--- config.mk ---
export PLATFORM = asap7
export DESIGN_NAME = cache_control_nway
export DESIGN_NICKNAME = d
export VERILOG_FILES = /design/src/rtl/cache_control_nway.sv
export SDC_FILE = /design/constraint.sdc
export NUM_CORES = 1
export LEC_CHECK = 0
export ABC_AREA = 0
export BUFFER_PORTS_ARGS = -buffer_cell BUFx2_ASAP7_75t_R
export CAP_MARGIN = 5
export CORE_UTILIZATION = 57
export CORNER = TC
export DETAILED_ROUTE_END_ITERATION = 10
export GPL_TIMING_DRIVEN = 0
export PLACE_DENSITY = 0.88
export SLEW_MARGIN = 0
export SYNTH_ARGS = -nofsm -noshare
export SYNTH_HDL_FRONTEND = slang
export SYNTH_SLANG_ARGS = --single-unit
--- constraint.sdc ---
# times in ps, capacitances in fF
create_clock -name clk -period 340 [get_ports clk]
set_input_delay 34 -clock clk [delete_from_list [all_inputs] [get_ports clk]]
set_output_delay 34 -clock clk [all_outputs]
set_load 0.5 [all_outputs]
--- src/rtl/cache_control_nway.sv ---
// Control FSM for an N-way set-associative write-back/write-allocate cache.
// Keeps per-set tree pseudo-LRU state and picks the eviction victim on a miss.
module cache_control_nway #(
  parameter int WAYS  = 4,
  parameter int SETS  = 8,
  parameter int WAY_W = $clog2(WAYS),
  parameter int SET_W = $clog2(SETS)
) (
  input  logic             clk,
  input  logic             rst,
  input  logic             mem_read,
  input  logic             mem_write,
  output logic             mem_resp,
  input  logic [SET_W-1:0] set_idx,
  input  logic [WAYS-1:0]  hit_vec,
  input  logic [WAYS-1:0]  valid_vec,
  input  logic [WAYS-1:0]  dirty_vec,
  input  logic             pmem_resp,
  output logic             pmem_read,
  output logic             pmem_write,
  output logic             pmem_addr_sel,
  output logic [WAY_W-1:0] way_sel,
  output logic             load_data,
  output logic             load_tag,
  output logic             set_valid,
  output logic             set_dirty,
  output logic             clr_dirty
);

  localparam logic [1:0] IDLE      = 2'd0;
  localparam logic [1:0] WRITEBACK = 2'd1;
  localparam logic [1:0] FILL      = 2'd2;

  // Tree nodes are heap-numbered 1..WAYS-1; a 0 bit points toward the lower half.
  function automatic logic [WAY_W-1:0] plru_victim(
    input logic [WAYS-1:1] t
  );
    logic [WAY_W-1:0] n;
    n = WAY_W'(1);
    for (int l = 0; l < WAY_W; l++)
      n = (n << 1) | WAY_W'(t[n]);
    return n;
  endfunction

  function automatic logic [WAYS-1:1] plru_touch(
    input logic [WAYS-1:1]  t,
    input logic [WAY_W-1:0] w
  );
    logic [WAY_W-1:0] n;
    logic [WAY_W-1:0] ws;
    logic [WAYS-1:1]  r;
    r  = t;
    n  = WAY_W'(1);
    ws = w;
    for (int l = 0; l < WAY_W; l++) begin
      r[n] = ~ws[WAY_W-1];
      n    = (n << 1) | WAY_W'(ws[WAY_W-1]);
      ws   = ws << 1;
    end
    return r;
  endfunction

  logic [1:0]                 state_q, state_d;
  logic [WAY_W-1:0]           victim_q, victim_d;
  logic [SETS-1:0][WAYS-1:1]  plru_q, plru_d;

  logic             req;
  logic             hit;
  logic             any_inv;
  logic [WAY_W-1:0] hit_way;
  logic [WAY_W-1:0] inv_way;
  logic [WAY_W-1:0] victim_sel;

  assign req = mem_read | mem_write;
  assign hit = |hit_vec;

  // Downward scan leaves the lowest matching index.
  always_comb begin
    hit_way = '0;
    inv_way = '0;
    any_inv = 1'b0;
    for (int i = WAYS - 1; i >= 0; i--) begin
      if (hit_vec[i]) hit_way = WAY_W'(i);
      if (!valid_vec[i]) begin
        inv_way = WAY_W'(i);
        any_inv = 1'b1;
      end
    end
  end

  assign victim_sel = any_inv ? inv_way
                              : plru_victim(plru_q[set_idx]);

  always_comb begin
    state_d       = state_q;
    victim_d      = victim_q;
    plru_d        = plru_q;
    mem_resp      = 1'b0;
    pmem_read     = 1'b0;
    pmem_write    = 1'b0;
    pmem_addr_sel = 1'b0;
    way_sel       = '0;
    load_data     = 1'b0;
    load_tag      = 1'b0;
    set_valid     = 1'b0;
    set_dirty     = 1'b0;
    clr_dirty     = 1'b0;
    case (state_q)
      IDLE: begin
        if (req && hit) begin
          way_sel   = hit_way;
          mem_resp  = 1'b1;
          load_data = mem_write;
          set_dirty = mem_write;
          plru_d[set_idx] = plru_touch(plru_q[set_idx], hit_way);
        end else if (req) begin
          victim_d = victim_sel;
          if (valid_vec[victim_sel] && dirty_vec[victim_sel])
            state_d = WRITEBACK;
          else
            state_d = FILL;
        end
      end
      WRITEBACK: begin
        pmem_write    = 1'b1;
        pmem_addr_sel = 1'b1;
        way_sel       = victim_q;
        if (pmem_resp) state_d = FILL;
      end
      FILL: begin
        pmem_read = 1'b1;
        way_sel   = victim_q;
        if (pmem_resp) begin
          load_data = 1'b1;
          load_tag  = 1'b1;
          set_valid = 1'b1;
          clr_dirty = 1'b1;
          state_d   = IDLE;
        end
      end
      default: state_d = IDLE;
    endcase
    if (rst) begin
      mem_resp      = 1'b0;
      pmem_read     = 1'b0;
      pmem_write    = 1'b0;
      pmem_addr_sel = 1'b0;
      way_sel       = '0;
      load_data     = 1'b0;
      load_tag      = 1'b0;
      set_valid     = 1'b0;
      set_dirty     = 1'b0;
      clr_dirty     = 1'b0;
    end
  end

  always_ff @(posedge clk) begin
    if (rst) begin
      state_q  <= IDLE;
      victim_q <= '0;
      plru_q   <= '0;
    end else begin
      state_q  <= state_d;
      victim_q <= victim_d;
      plru_q   <= plru_d;
    end
  end

  // More than one tag match means the datapath is already corrupt.
  a_onehot_hit: assert property (@(posedge clk) disable iff (rst)
    (state_q == IDLE && req) |-> $onehot0(hit_vec));

endmodule

* After elaboration in Yosys (flattened, before gate mapping)
Cells that the tools add are included.
W data, S select, Z words.
** Word-level totals
- Bits in read-only memories :: 0
- RAM bits :: 0
- Word-level logic and storage cells :: 88
- Latch bits :: 0
- Output and inout bits :: 11
- Register bits :: 28
- Input bits :: 20
- Memories kept :: 0
** Cells by class
- $lt $le $gt $ge :: 6
- Add/sub/neg operators :: 0
- Eq/ne operators :: 6
- Mux-type cells :: 51
- Divide/modulo/power cells :: 0
- Bitwise gates (word level) :: 5
- Reductions and logical operators :: 10
- Multiply operators :: 0
- Shift operators :: 0
** Operator list (count)
- $mux W2 :: 16
- $bwmux W24 :: 1
- $mux W1 :: 23
- $bmux W3 S3 :: 1
- $demux W3 S3 :: 1
- $lt A2 B3 Y1 const B :: 3
- $ne A2 B2 Y1 const B :: 4
- $mux W3 :: 2
- $pmux W2 S3 :: 1
- $bmux W1 S2 :: 2
- $logic_and A1 B1 Y1 :: 4
- $lt A3 B4 Y1 const B :: 1
- $pmux W2 S2 :: 1
- $reduce_and A4 Y1 :: 1
- $reduce_or A4 Y1 :: 1
- $bwmux W3 :: 1
- $ge A3 B1 Y1 const B :: 1
- $not A1 Y1 :: 3
- $reduce_and A3 Y1 :: 1
- $eq A2 B1 Y1 const B :: 1
- $eq A2 B2 Y1 const B :: 1
- $ge A2 B1 Y1 const B :: 1
- $logic_not A2 Y1 :: 1
- $or A2 B1 Y2 :: 1
- 5 further kinds :: 5

* Logic depth before layout (Yosys ltp)
Gate-level depths: netlist (run 1).
- Depth in word-level cells :: 13
- Gate-level depth with buffers :: 10

* Worst setup path before layout (run 1)
OpenSTA, ideal clock, no wires.
- Path kind :: register to register
- Start :: register plru_q[3] (netlist name)
- End :: register state_q[0]
- Path buffers :: 0
- Arrival time :: 276.5 ps
- Slack :: 43.2 ps
- Cell stages (with the launch flop) :: 9
- Setup time :: 20.3 ps
- Cell sequence :: DFFHQNx1 AND2x2 AO211x2 OA211x2 OA22x2 AO211x2 OA211x2 OAI21x1 AO32x2
** Between the ends
- Longest elaborated chain between the ends :: 13
** Ends and longest elaborated chain
- start, declared :: line 65 : logic [SETS-1:0][WAYS-1:1] plru_q, plru_d;
- start signal, assigned :: line 165 : plru_q <= plru_d;
- $bmux W3 S3 (*) :: line 92 : : plru_victim(plru_q[set_idx]);
- $mux W3 (implied by the code) (*) :: line 92
- $mux W1 (implied by the code) (2 in series) :: line 41 : n = (n << 1) | WAY_W'(t[n]);
- $or A2 B1 Y2 (*) :: line 41
- $mux W2 (*) :: line 91 : assign victim_sel = any_inv ? inv_way
- $bmux W1 S2 :: line 118 : if (valid_vec[victim_sel] && dirty_vec[victim_sel])
- $mux W1 (implied by the code) :: line 118
- $logic_and A1 B1 Y1 (*) :: line 118
- $mux W2 (*) :: line 118
- $mux W2 (*) :: line 116 : end else if (req) begin
- $mux W2 (*) :: line 110 : if (req && hit) begin
- $pmux W2 S3 (*) :: line 108 : case (state_q)
- end signal, assigned :: line 163 : state_q <= state_d;
- end, declared :: line 63 : logic [1:0] state_q, state_d;
Every way passes the cells marked *; elsewhere a longest branch is shown, timed or not. The select of a mux whose other input is x is not followed.
A chain may end at the register's enable or synchronous reset.

* Worst setup path after layout (run 1)
- Start :: register state_q[1]
- End :: output port way_sel[0]
** Between the ends
- Longest elaborated chain between the ends :: 4
** Ends and longest elaborated chain
- $eq A2 B2 Y1 or $eq A2 B1 Y1 (tied branches) :: line 108
- $reduce_or A2 Y1 (no line)
- $pmux W2 S2 (*) :: line 108
- $mux W2 (*) :: line 143 : if (rst) begin
- end, declared :: line 22 : output logic [WAY_W-1:0] way_sel,
Every way passes the cells marked *; elsewhere a longest branch is shown, timed or not.

==> results.json, run 1 <==
{
  "comb_power_share": 0.252,
  "share_of_post_route_cells_with_drive_strength_above_1": 0.467,
  "port_buffers": 28,
  "critical_path_class": "reg -> out",
  "synth_xor_xnor_area_share": 0.00650,
  "crit_chain": "AND2x2 -> OA21x2 -> NAND2x1 -> OR3x1 -> OA21x2 -> NOR2x1 -> BUFx2",
  "setup.reg_to_reg.worst_slack_ps": 28,
  "dp_slack_ps": 19.0,
  "cts_sinks": 28,
  "detail_route.vias_per_cell": 6.83,
  "die_area_um2": 73.6,
  "post-dp-hpwl_um": 366,
  "clkSlewWorstSetupHoldPaths_ps": 47,
  "antenna-diode-count": 0,
  "power.sequential.fraction": 0.542,
  "cts_setup_buffers": 0,
  "final_cell_mix": "46 x NAND2x1, 39 x BUFx2, 34 x OA211x2",
  "synthesis.area_per_instance_um2": 0.127,
  "drc": 0,
  "total_switching_power_mw": 0.0578,
  "cts_buffer_depth": 2,
  "drt-pass1-iter-count": 3,
  "timing.critical_path.required_ps": 306,
  "maxSlewHeadroom": 0.808,
  "critical_path.startpoint": "state_q[1]$_SDFFE_PP0P_",
  "timing.critical_path.to_type": "output pin",
  "critPathLaunchType": "register",
  "cp.arrival_ps": 289,
  "finalHoldViolCount": 0,
  "slowest_delay_ps": 77,
  "ys.flop_type": "DFFHQNx1",
  "setup_repair_after_global_routing_missed_its_margin": "false",
  "r2r-end": "state_q[0]$_SDFFE_PP0P_",
  "first_iter_violations": 32,
  "post-route-period-util": 0.951,
  "cts_max_level": 1,
  "timing.clock.skew_ps": 5.16,
  "initial_utilization": 0.583,
  "crit-reg2reg-launch": "plru_q[15]$_SDFFE_PP0P_",
  "fin_nets": 248,
  "wl_per_cell_um": 1.75,
  "finalWirelength_um": 481,
  "timing.final.ws_setup_ps": 16.8,
  "hold_class": "in -> reg",
  "syn_nets": 214,
  "synth_area_um2": 24.7,
  "path_max_fanout": 6,
  "tritoncts_clock_tree": "built",
  "compound_cell_area_share_of_the_yosys_netlist": 0.291,
  "r2r.worst_path.cells": 8,
  "synth_comb_area_leader": "compound AO/OA/AOI/OAI gates",
  "p_sw_frac": 0.295,
  "syn2layout_area_growth_pct": 15.4,
  "ir_worst_vdd_v": 0.00265,
  "leakagePower_nw": 24.6,
  "count_of_endpoints_failing_setup_in_the_final_report": 0,
  "yosys_register_bits": 28,
  "path_common_cell": "OA21x2",
  "post_route_antenna_net_violation_count": 0,
  "final_common_cell": "NAND2x1",
  "worst_path_max_delay_cell": "DFFHQNx1",
  "synth_sequential_area_ratio": 0.331,
  "grt_start_max_net_pins": 17,
  "async_reset_ff_frac": 0,
  "clk_root_buffer_cell": "BUFx2",
  "actual_transition_at_the_worst_max_transition_pin_ps": 61.5,
  "synthAdderAreaFrac": 0,
  "post_synth_and_or_nand_nor_area_fraction": 0.288,
  "synthesis.instances": 194,
  "synth_cell_type_count": 28,
  "power.density_nw_per_um2": 6870,
  "routabilityCongestion": 0.527,
  "power.internal_mw": 0.138,
  "die_y_um": 8.58,
  "vias_in_the_first_global_route": 1674,
  "globalRouteOverflowTotal": 0,
  "first_pass_grt_wire_length_um": 780,
  "run_status": "completed",
  "synth.largest_area_cell": "DFFHQNx1",
  "pwr-share-clk": 0.207,
  "clock.fmax_mhz": 3090,
  "post_cts_hold_fix_bufs": 0,
  "layout_min_cycle_time_ps": 323,
  "cts_inserted_buffers": 3,
  "post_synth_main_area_contributors": "DFFHQNx1 33%, NAND2x1 16%, OA211x2 16%, AND2x2 3.9%, OR4x1 3.3%",
  "vias": 1877,
  "worstSetupEndpoint": "way_sel[0]",
  "top_level_ports": 31,
  "clk-insertion-delay-late_ps": 53,
  "cap_violations": 0,
  "core_region_area_um2": 42.3,
  "rows": 24,
  "ys.warnings.count": 1,
  "die_x_um": 8.58,
  "timing.setup.tns_ps": 0,
  "yosysTopAreaCellShare": 0.331,
  "track_usage": 0.0798,
  "ctsResizeCount": 0,
  "timing.final.max_slew_violations": 0
}
## cell usage after synthesis, types with 4 or more instances
library cell and n:
BUFx2 7, OA211x2 34, AND3x1 4, AO21x1 7
AND2x2 11, OA21x2 6, NOR2x1 5, INVx1 14
NAND2x1 46, OR4x1 8, DFFHQNx1 28
## how the worst min path moves through the flow
stage	slack [ps]	startpoint	cells after the start	to
3_5_place_dp	67	rst	3	state_q[1]$_SDFFE_PP0P_
2_1_floorplan	44	rst	2	state_q[1]$_SDFFE_PP0P_
4_1_cts	1	rst	3	state_q[1]$_SDFFE_PP0P_
6_report	5	pmem_resp	3	state_q[0]$_SDFFE_PP0P_
5_1_grt	3	pmem_resp	3	state_q[0]$_SDFFE_PP0P_
3_3_place_gp	66	rst	3	state_q[1]$_SDFFE_PP0P_
## worst max-delay path, delay by kind of cell (launching register included)
family / cells / cell delay [ps]
AOI/OAI and AO/OA: 2 / 46
buffers and inverters: 1 / 17
DFF: 1 / 77
and+or+nand+nor: 4 / 95
## registers in the layout, summed over array words and instances, names as in the netlist
signal,flops
victim_q,2
state_q,2
plru_q,24
## stage by stage
step | area, um^2 | hold WS [ps] | std cells | util | total power, mW
finish | 28.5 | 5.15 | 275 | 0.673 | 0.196
global route | 28.5 | 2.81 | 275 | 0.673 | 0.201
global placement | 28.1 | 65.5 | 270 | 0.664 | 0.159
CTS | 28.4 | 1.24 | 274 | 0.671 | 0.196
detailed placement | 28.1 | 66.9 | 270 | 0.664 | 0.159
floorplan | 24.7 | 43.7 | 194 | - | 0.148
## layer usage
layer / global-route usage / up-vias / wire length (um) / share of wire
M7: 0 / - / 0 / 0
M4: 0.0203 / 22 / 46 / 0.096
M2: 0.196 / 994 / 199 / 0.41
M5: 0.0195 / 0 / 15 / 0.031
M6: 0 / 0 / 0 / 0
M1: - / 755 / - / -
M3: 0.151 / 106 / 220 / 0.46
## power by group through the flow
stage,registers [mW],logic [mW],clock network [mW]
2_1_floorplan,0.110,0.0380,0
3_3_place_gp,0.111,0.0481,0
3_5_place_dp,0.111,0.0486,0
4_1_cts,0.106,0.0489,0.0410
5_1_grt,0.106,0.0511,0.0439
6_report,0.106,0.0492,0.0405
## cells by family after synthesis
logic type	Yosys count
flops	28
compound gates	59
simple gates	79
buf+inv	27
xor+xnor	1
## area by class of cell
| type | instances | area (um^2) |
|---|---|---|
| fill | 228 | 13.9 |
| clock inverter | 1 | 0.0729 |
| timing repair buffer | 29 | 2.11 |
| tap | 48 | 1.40 |
| buffer | 11 | 1.27 |
| clock buffer | 3 | 0.219 |
| sequential | 28 | 8.16 |
| inverter | 16 | 0.787 |
| multi-input combinational | 139 | 14.4 |
Power figures use the tool's default switching activity.
==> run 2, diff against run 1 <==
--- a/config.mk
+++ b/config.mk
@@ -13,6 +13,7 @@
 export DETAILED_ROUTE_END_ITERATION = 10
 export GPL_TIMING_DRIVEN = 0
 export PLACE_DENSITY = 0.88
+export REMOVE_ABC_BUFFERS = 1
 export SLEW_MARGIN = 0
 export SYNTH_ARGS = -nofsm -noshare
 export SYNTH_HDL_FRONTEND = slang
==> run 2 against run 1 <==
- worst setup slack gained 0.99 ps
- clock skew is essentially flat
- combinational power shrank 7.1%
- final area shrank 4.0%
- fmax grew 0.31%
- die area is the same
- count of clock-buffer cells in the layout grew 1
- register-to-register slack lost 3 ps
- non-clock buffer count shrank 10
- critical path depth is the same
- largest cell class unchanged
==> results.json, run 2 (synthesis gave the netlist of run 1 again) <==
{
  "run_status": "completed",
  "hold_class": "in -> reg",
  "final_common_cell": "NAND2x1",
  "track_usage": 0.0766,
  "cts_sinks": 28,
  "post_cts_hold_fix_bufs": 0,
  "biggestRegsByFlops": "plru_q (24), state_q (2), victim_q (2)",
  "antenna-diode-count": 0,
  "first_iter_violations": 36,
  "timing.critical_path.to_type": "output pin",
  "post_route_antenna_net_violation_count": 0,
  "vias_in_the_first_global_route": 1674,
  "p_sw_frac": 0.286,
  "worst_path_max_delay_cell": "DFFHQNx1",
  "globalRouteOverflowTotal": 0,
  "rows": 24,
  "fin_hold_ws_ps": 2.98,
  "cts_buffer_depth": 2,
  "drt-pass1-iter-count": 4,
  "setup.reg_to_reg.worst_slack_ps": 25,
  "final_cell_mix": "46 x NAND2x1, 34 x OA211x2, 33 x BUFx2",
  "clk-insertion-delay-late_ps": 52,
  "initial_utilization": 0.583,
  "wl_per_cell_um": 1.70,
  "r2r-end": "state_q[0]$_SDFFE_PP0P_",
  "clkSlewWorstSetupHoldPaths_ps": 47,
  "ctsResizeCount": 0,
  "count_of_endpoints_failing_setup_in_the_final_report": 0,
  "power.internal_mw": 0.139,
  "critical_path.startpoint": "state_q[1]$_SDFFE_PP0P_",
  "worstSetupEndpoint": "way_sel[0]",
  "timing.critical_path.required_ps": 306,
  "critical_path_class": "reg -> out",
  "port_buffers": 30,
  "critPathLaunchType": "register",
  "crit_chain": "AND2x2 -> OA21x2 -> NAND2x1 -> OR3x1 -> OA21x2 -> NOR2x1 -> BUFx2",
  "routabilityCongestion": 0.543,
  "leakagePower_nw": 22.9,
  "post-route-period-util": 0.948,
  "timing.clock.skew_ps": 5.21,
  "total_switching_power_mw": 0.0559,
  "totalPowerFinal_mw": 0.195,
  "dp_slack_ps": -7.07,
  "share_of_post_route_cells_with_drive_strength_above_1": 0.442,
  "r2r.worst_path.cells": 8,
  "die_area_um2": 73.6,
  "timing.final.ws_setup_ps": 17.8,
  "detail_route.vias_per_cell": 6.87,
  "die_y_um": 8.58,
  "maxSlewHeadroom": 0.469,
  "post-dp-hpwl_um": 338,
  "vias": 1820,
  "finalWirelength_um": 451,
  "cts_inserted_buffers": 3,
  "cap_violations": 0,
  "power.sequential.fraction": 0.543,
  "place_area_um2": 27.0,
  "cts_setup_buffers": 0,
  "clock.fmax_mhz": 3100,
  "ir_worst_vdd_v": 0.00199,
  "timing.final.max_slew_violations": 0,
  "crit-reg2reg-launch": "plru_q[3]$_SDFFE_PP0P_",
  "path_common_cell": "OA21x2",
  "fin_nets": 238,
  "first_pass_grt_wire_length_um": 750,
  "tritoncts_clock_tree": "built",
  "slowest_delay_ps": 77,
  "grt_start_max_net_pins": 32,
  "finish.instance_area_um2": 27.3,
  "largest_reg_flops": 24,
  "largest-register": "plru_q",
  "core_region_area_um2": 42.3,
  "syn2layout_area_growth_pct": 10.8,
  "drc": 0,
  "cts_max_level": 1,
  "cp.arrival_ps": 288,
  "setup_repair_after_global_routing_missed_its_margin": "false",
  "finalHoldViolCount": 0,
  "comb_power_share": 0.234,
  "die_x_um": 8.58,
  "layout_min_cycle_time_ps": 322,
  "clk_root_buffer_cell": "BUFx2",
  "pwr-share-clk": 0.223,
  "top_level_ports": 31,
  "path_max_fanout": 6,
  "actual_transition_at_the_worst_max_transition_pin_ps": 170,
  "power.density_nw_per_um2": 7150
}
## run 2: changes by cell type in the layout (fill, tap and decap cells not counted)
cell     delta
BUFx4f      +1
INVx3       -1
BUFx3       -1
BUFx6f      -1
BUFx12f     -2
BUFx2       -6
## run 2: layout make-up
cell class	count	area (um^2)
fill	223	15.0
multi-input combinational	139	14.4
inverter	16	0.787
sequential	28	8.16
clock buffer	4	0.335
tap	48	1.40
timing repair buffer	30	2.19
## run 2: worst min path at each step
stage          start                 endpoint  slack, ps  cells after the start
6_report         rst  state_q[1]$_SDFFE_PP0P_          3                      3
4_1_cts          rst  state_q[1]$_SDFFE_PP0P_          3                      3
3_3_place_gp     rst  state_q[1]$_SDFFE_PP0P_         67                      3
3_5_place_dp     rst  state_q[1]$_SDFFE_PP0P_         67                      3
2_1_floorplan    rst  state_q[1]$_SDFFE_PP0P_         44                      2
5_1_grt          rst  state_q[1]$_SDFFE_PP0P_          4                      3
## run 2: power by group through the flow
stage	Clock (mW)	Combinational [mW]	Sequential, mW
floorplan	0	0.0333	0.110
global placement	0	0.0450	0.111
detailed placement	0	0.0454	0.111
CTS	0.0435	0.0456	0.106
global route	0.0460	0.0480	0.106
finish	0.0435	0.0457	0.106
## run 2: metal layers
layer / global-route usage / share of wire / wire, um
M4: 0.0154 / 0.086 / 39
M7: 0 / 0 / 0
M6: 0 / 0 / 0
M3: 0.145 / 0.48 / 215
M2: 0.191 / 0.41 / 184
M5: 0.0190 / 0.024 / 11
## run 2: metrics by stage
stage          std cells  setup TNS (ps)  utilization
6_report             265               0        0.645
5_1_grt              265               0        0.645
4_1_cts              265               0        0.645
3_5_place_dp         261           -7.07        0.637
3_3_place_gp         261           -6.47        0.637
2_1_floorplan        183               0            -
## run 2: critical path, delay by kind of cell (launching register included)
family,cells,cell delay (ps)
AOI/OAI and AO/OA,2,46
buffers and inverters,1,17
and+or+nand+nor,4,96
DFF,1,77
==> run 3, diff against run 2 <==
--- a/config.mk
+++ b/config.mk
@@ -7,12 +7,11 @@
 export LEC_CHECK = 0
 export ABC_AREA = 0
 export BUFFER_PORTS_ARGS = -buffer_cell BUFx2_ASAP7_75t_R
-export CAP_MARGIN = 5
 export CORE_UTILIZATION = 57
 export CORNER = TC
 export DETAILED_ROUTE_END_ITERATION = 10
 export GPL_TIMING_DRIVEN = 0
-export PLACE_DENSITY = 0.88
+export PLACE_DENSITY = 0.82
 export REMOVE_ABC_BUFFERS = 1
 export SLEW_MARGIN = 0
 export SYNTH_ARGS = -nofsm -noshare
==> run 3 against run 2 <==
- sequential power about the same
- final area shrank 0.16%
- core utilization decreased by 0.10 points
- global-route usage grew 0.24 points
- critical path depth unchanged
- clock skew increased by 0.26 ps
- total power shrank 1.5%
- count of clock-buffer cells in the layout shrank 1
- critical path type unchanged
- critical endpoint unchanged
==> results.json, run 3 (synthesis gave the netlist of run 1 again) <==
{
  "final_cell_mix": "46 x NAND2x1, 34 x OA211x2, 33 x BUFx2",
  "maxSlewHeadroom": 0.459,
  "clkSlewWorstSetupHoldPaths_ps": 48,
  "tritoncts_clock_tree": "built",
  "totalPowerFinal_mw": 0.192,
  "path_max_fanout": 6,
  "dp_cells": 261,
  "place_area_um2": 27.0,
  "first_pass_grt_wire_length_um": 767,
  "power.density_nw_per_um2": 7050,
  "layoutNonFillerInstCount": 265,
  "first_iter_violations": 56,
  "largest-register": "plru_q",
  "run_status": "completed",
  "post-dp-hpwl_um": 344,
  "largest_reg_flops": 24,
  "critPathLaunchType": "register",
  "grt_start_max_net_pins": 32,
  "post_route_antenna_net_violation_count": 0,
  "rows": 24,
  "die_area_um2": 73.6,
  "syn2layout_area_growth_pct": 10.6,
  "core_region_area_um2": 42.3,
  "drc": 0,
  "top_level_ports": 31,
  "initial_utilization": 0.583,
  "finalHoldViolCount": 0,
  "timing.critical_path.to_type": "output pin",
  "die_x_um": 8.58,
  "timing.critical_path.required_ps": 306,
  "cts_buffer_depth": 2,
  "cts_max_level": 1,
  "ctsResizeCount": 0,
  "leakagePower_nw": 22.8,
  "globalRouteOverflowTotal": 0,
  "cts_setup_buffers": 0,
  "drt-pass1-iter-count": 4,
  "clock.fmax_mhz": 3120,
  "actual_transition_at_the_worst_max_transition_pin_ps": 173,
  "routabilityCongestion": 0.538,
  "clk-insertion-delay-late_ps": 53,
  "cap_violations": 0,
  "finish.instance_area_um2": 27.3,
  "share_of_post_route_cells_with_drive_strength_above_1": 0.442,
  "antenna-diode-count": 0,
  "vias_in_the_first_global_route": 1712,
  "timing.clock.skew_ps": 5.47,
  "layout_min_cycle_time_ps": 321,
  "port_buffers": 30,
  "hold_class": "in -> reg",
  "count_of_endpoints_failing_setup_in_the_final_report": 0,
  "fin_nets": 238,
  "wl_per_cell_um": 1.76,
  "cts_inserted_buffers": 3,
  "critical_path_class": "reg -> out",
  "biggestRegsByFlops": "plru_q (24), state_q (2), victim_q (2)",
  "finalWirelength_um": 466,
  "post_cts_hold_fix_bufs": 0,
  "timing.setup.tns_ps": 0,
  "vias": 1872,
  "cp.arrival_ps": 287,
  "final_common_cell": "NAND2x1",
  "post-route-period-util": 0.944,
  "detail_route.vias_per_cell": 7.06,
  "cts_sinks": 28,
  "die_y_um": 8.58,
  "post_route_core_utilization": 0.644,
  "setup_repair_after_global_routing_missed_its_margin": "false",
  "ir_worst_vdd_v": 0.00187,
  "track_usage": 0.0789,
  "clk_root_buffer_cell": "BUFx2",
  "timing.final.max_slew_violations": 0
}
==> run 3: cell count changes in the layout (fill, tap and decap cells not counted) <==
| cell | before | now |
|---|---|---|
| BUFx4f | 1 | 0 |
| INVx3 | 0 | 1 |
==> run 3: area by class of cell <==
type	instances	area [um^2]
Clock buffer	3	0.219
Clock inverter	1	0.0729
Fill cell	219	15.1
Inverter	16	0.787
Multi-Input combinational cell	139	14.4
Sequential cell	28	8.16
Tap cell	48	1.40
Timing Repair Buffer	30	2.19
==> run 3: routing by layer <==
layer  part of all wire  vias up  wire, um  GRT usage
M6                    0        0         0          0
M5                0.039        0        18     0.0259
M7                    0        -         0          0
M1                    -      735         -          -
M4                0.073       25        34     0.0148
M2                 0.40      992       188      0.192
M3                 0.48      120       225      0.149
==> run 3: final timing paths <==
path / startpoint / to / slack (ps) / cells past startpoint
setup / recovery: state_q[1]$_SDFFE_PP0P_ / way_sel[0] / 19 / 7
hold / removal: rst / state_q[1]$_SDFFE_PP0P_ / 2 / 3
setup reg to reg: plru_q[3]$_SDFFE_PP0P_ / state_q[0]$_SDFFE_PP0P_ / 21 / 8
hold reg to reg: plru_q[21]$_SDFFE_PP0P_ / plru_q[21]$_SDFFE_PP0P_ / 82 / 2
==> run 3: stage by stage <==
stage | hold slack (ps) | setup WS (ps)
2_1_floorplan | 43.7 | 42.9
3_3_place_gp | 66.8 | -8.30
3_5_place_dp | 66.6 | -7.26
4_1_cts | 1.18 | 20.0
5_1_grt | 0.0553 | 7.11
6_report | 1.85 | 19.2
==> run 3: worst max-delay path: stages (launching register included) <==
cell and delay [ps]:
DFFHQNx1 77, AND2x2 28, OA21x2 26, NAND2x1 22
OR3x1 35, OA21x2 19, NOR2x1 9, BUFx2 17
==> run 3: power by group <==
group,switching (mW),internal (mW)
Combinational,0.0240,0.0220
Sequential,0.00336,0.103
Clock,0.0297,0.0105
Total,0.0571,0.135
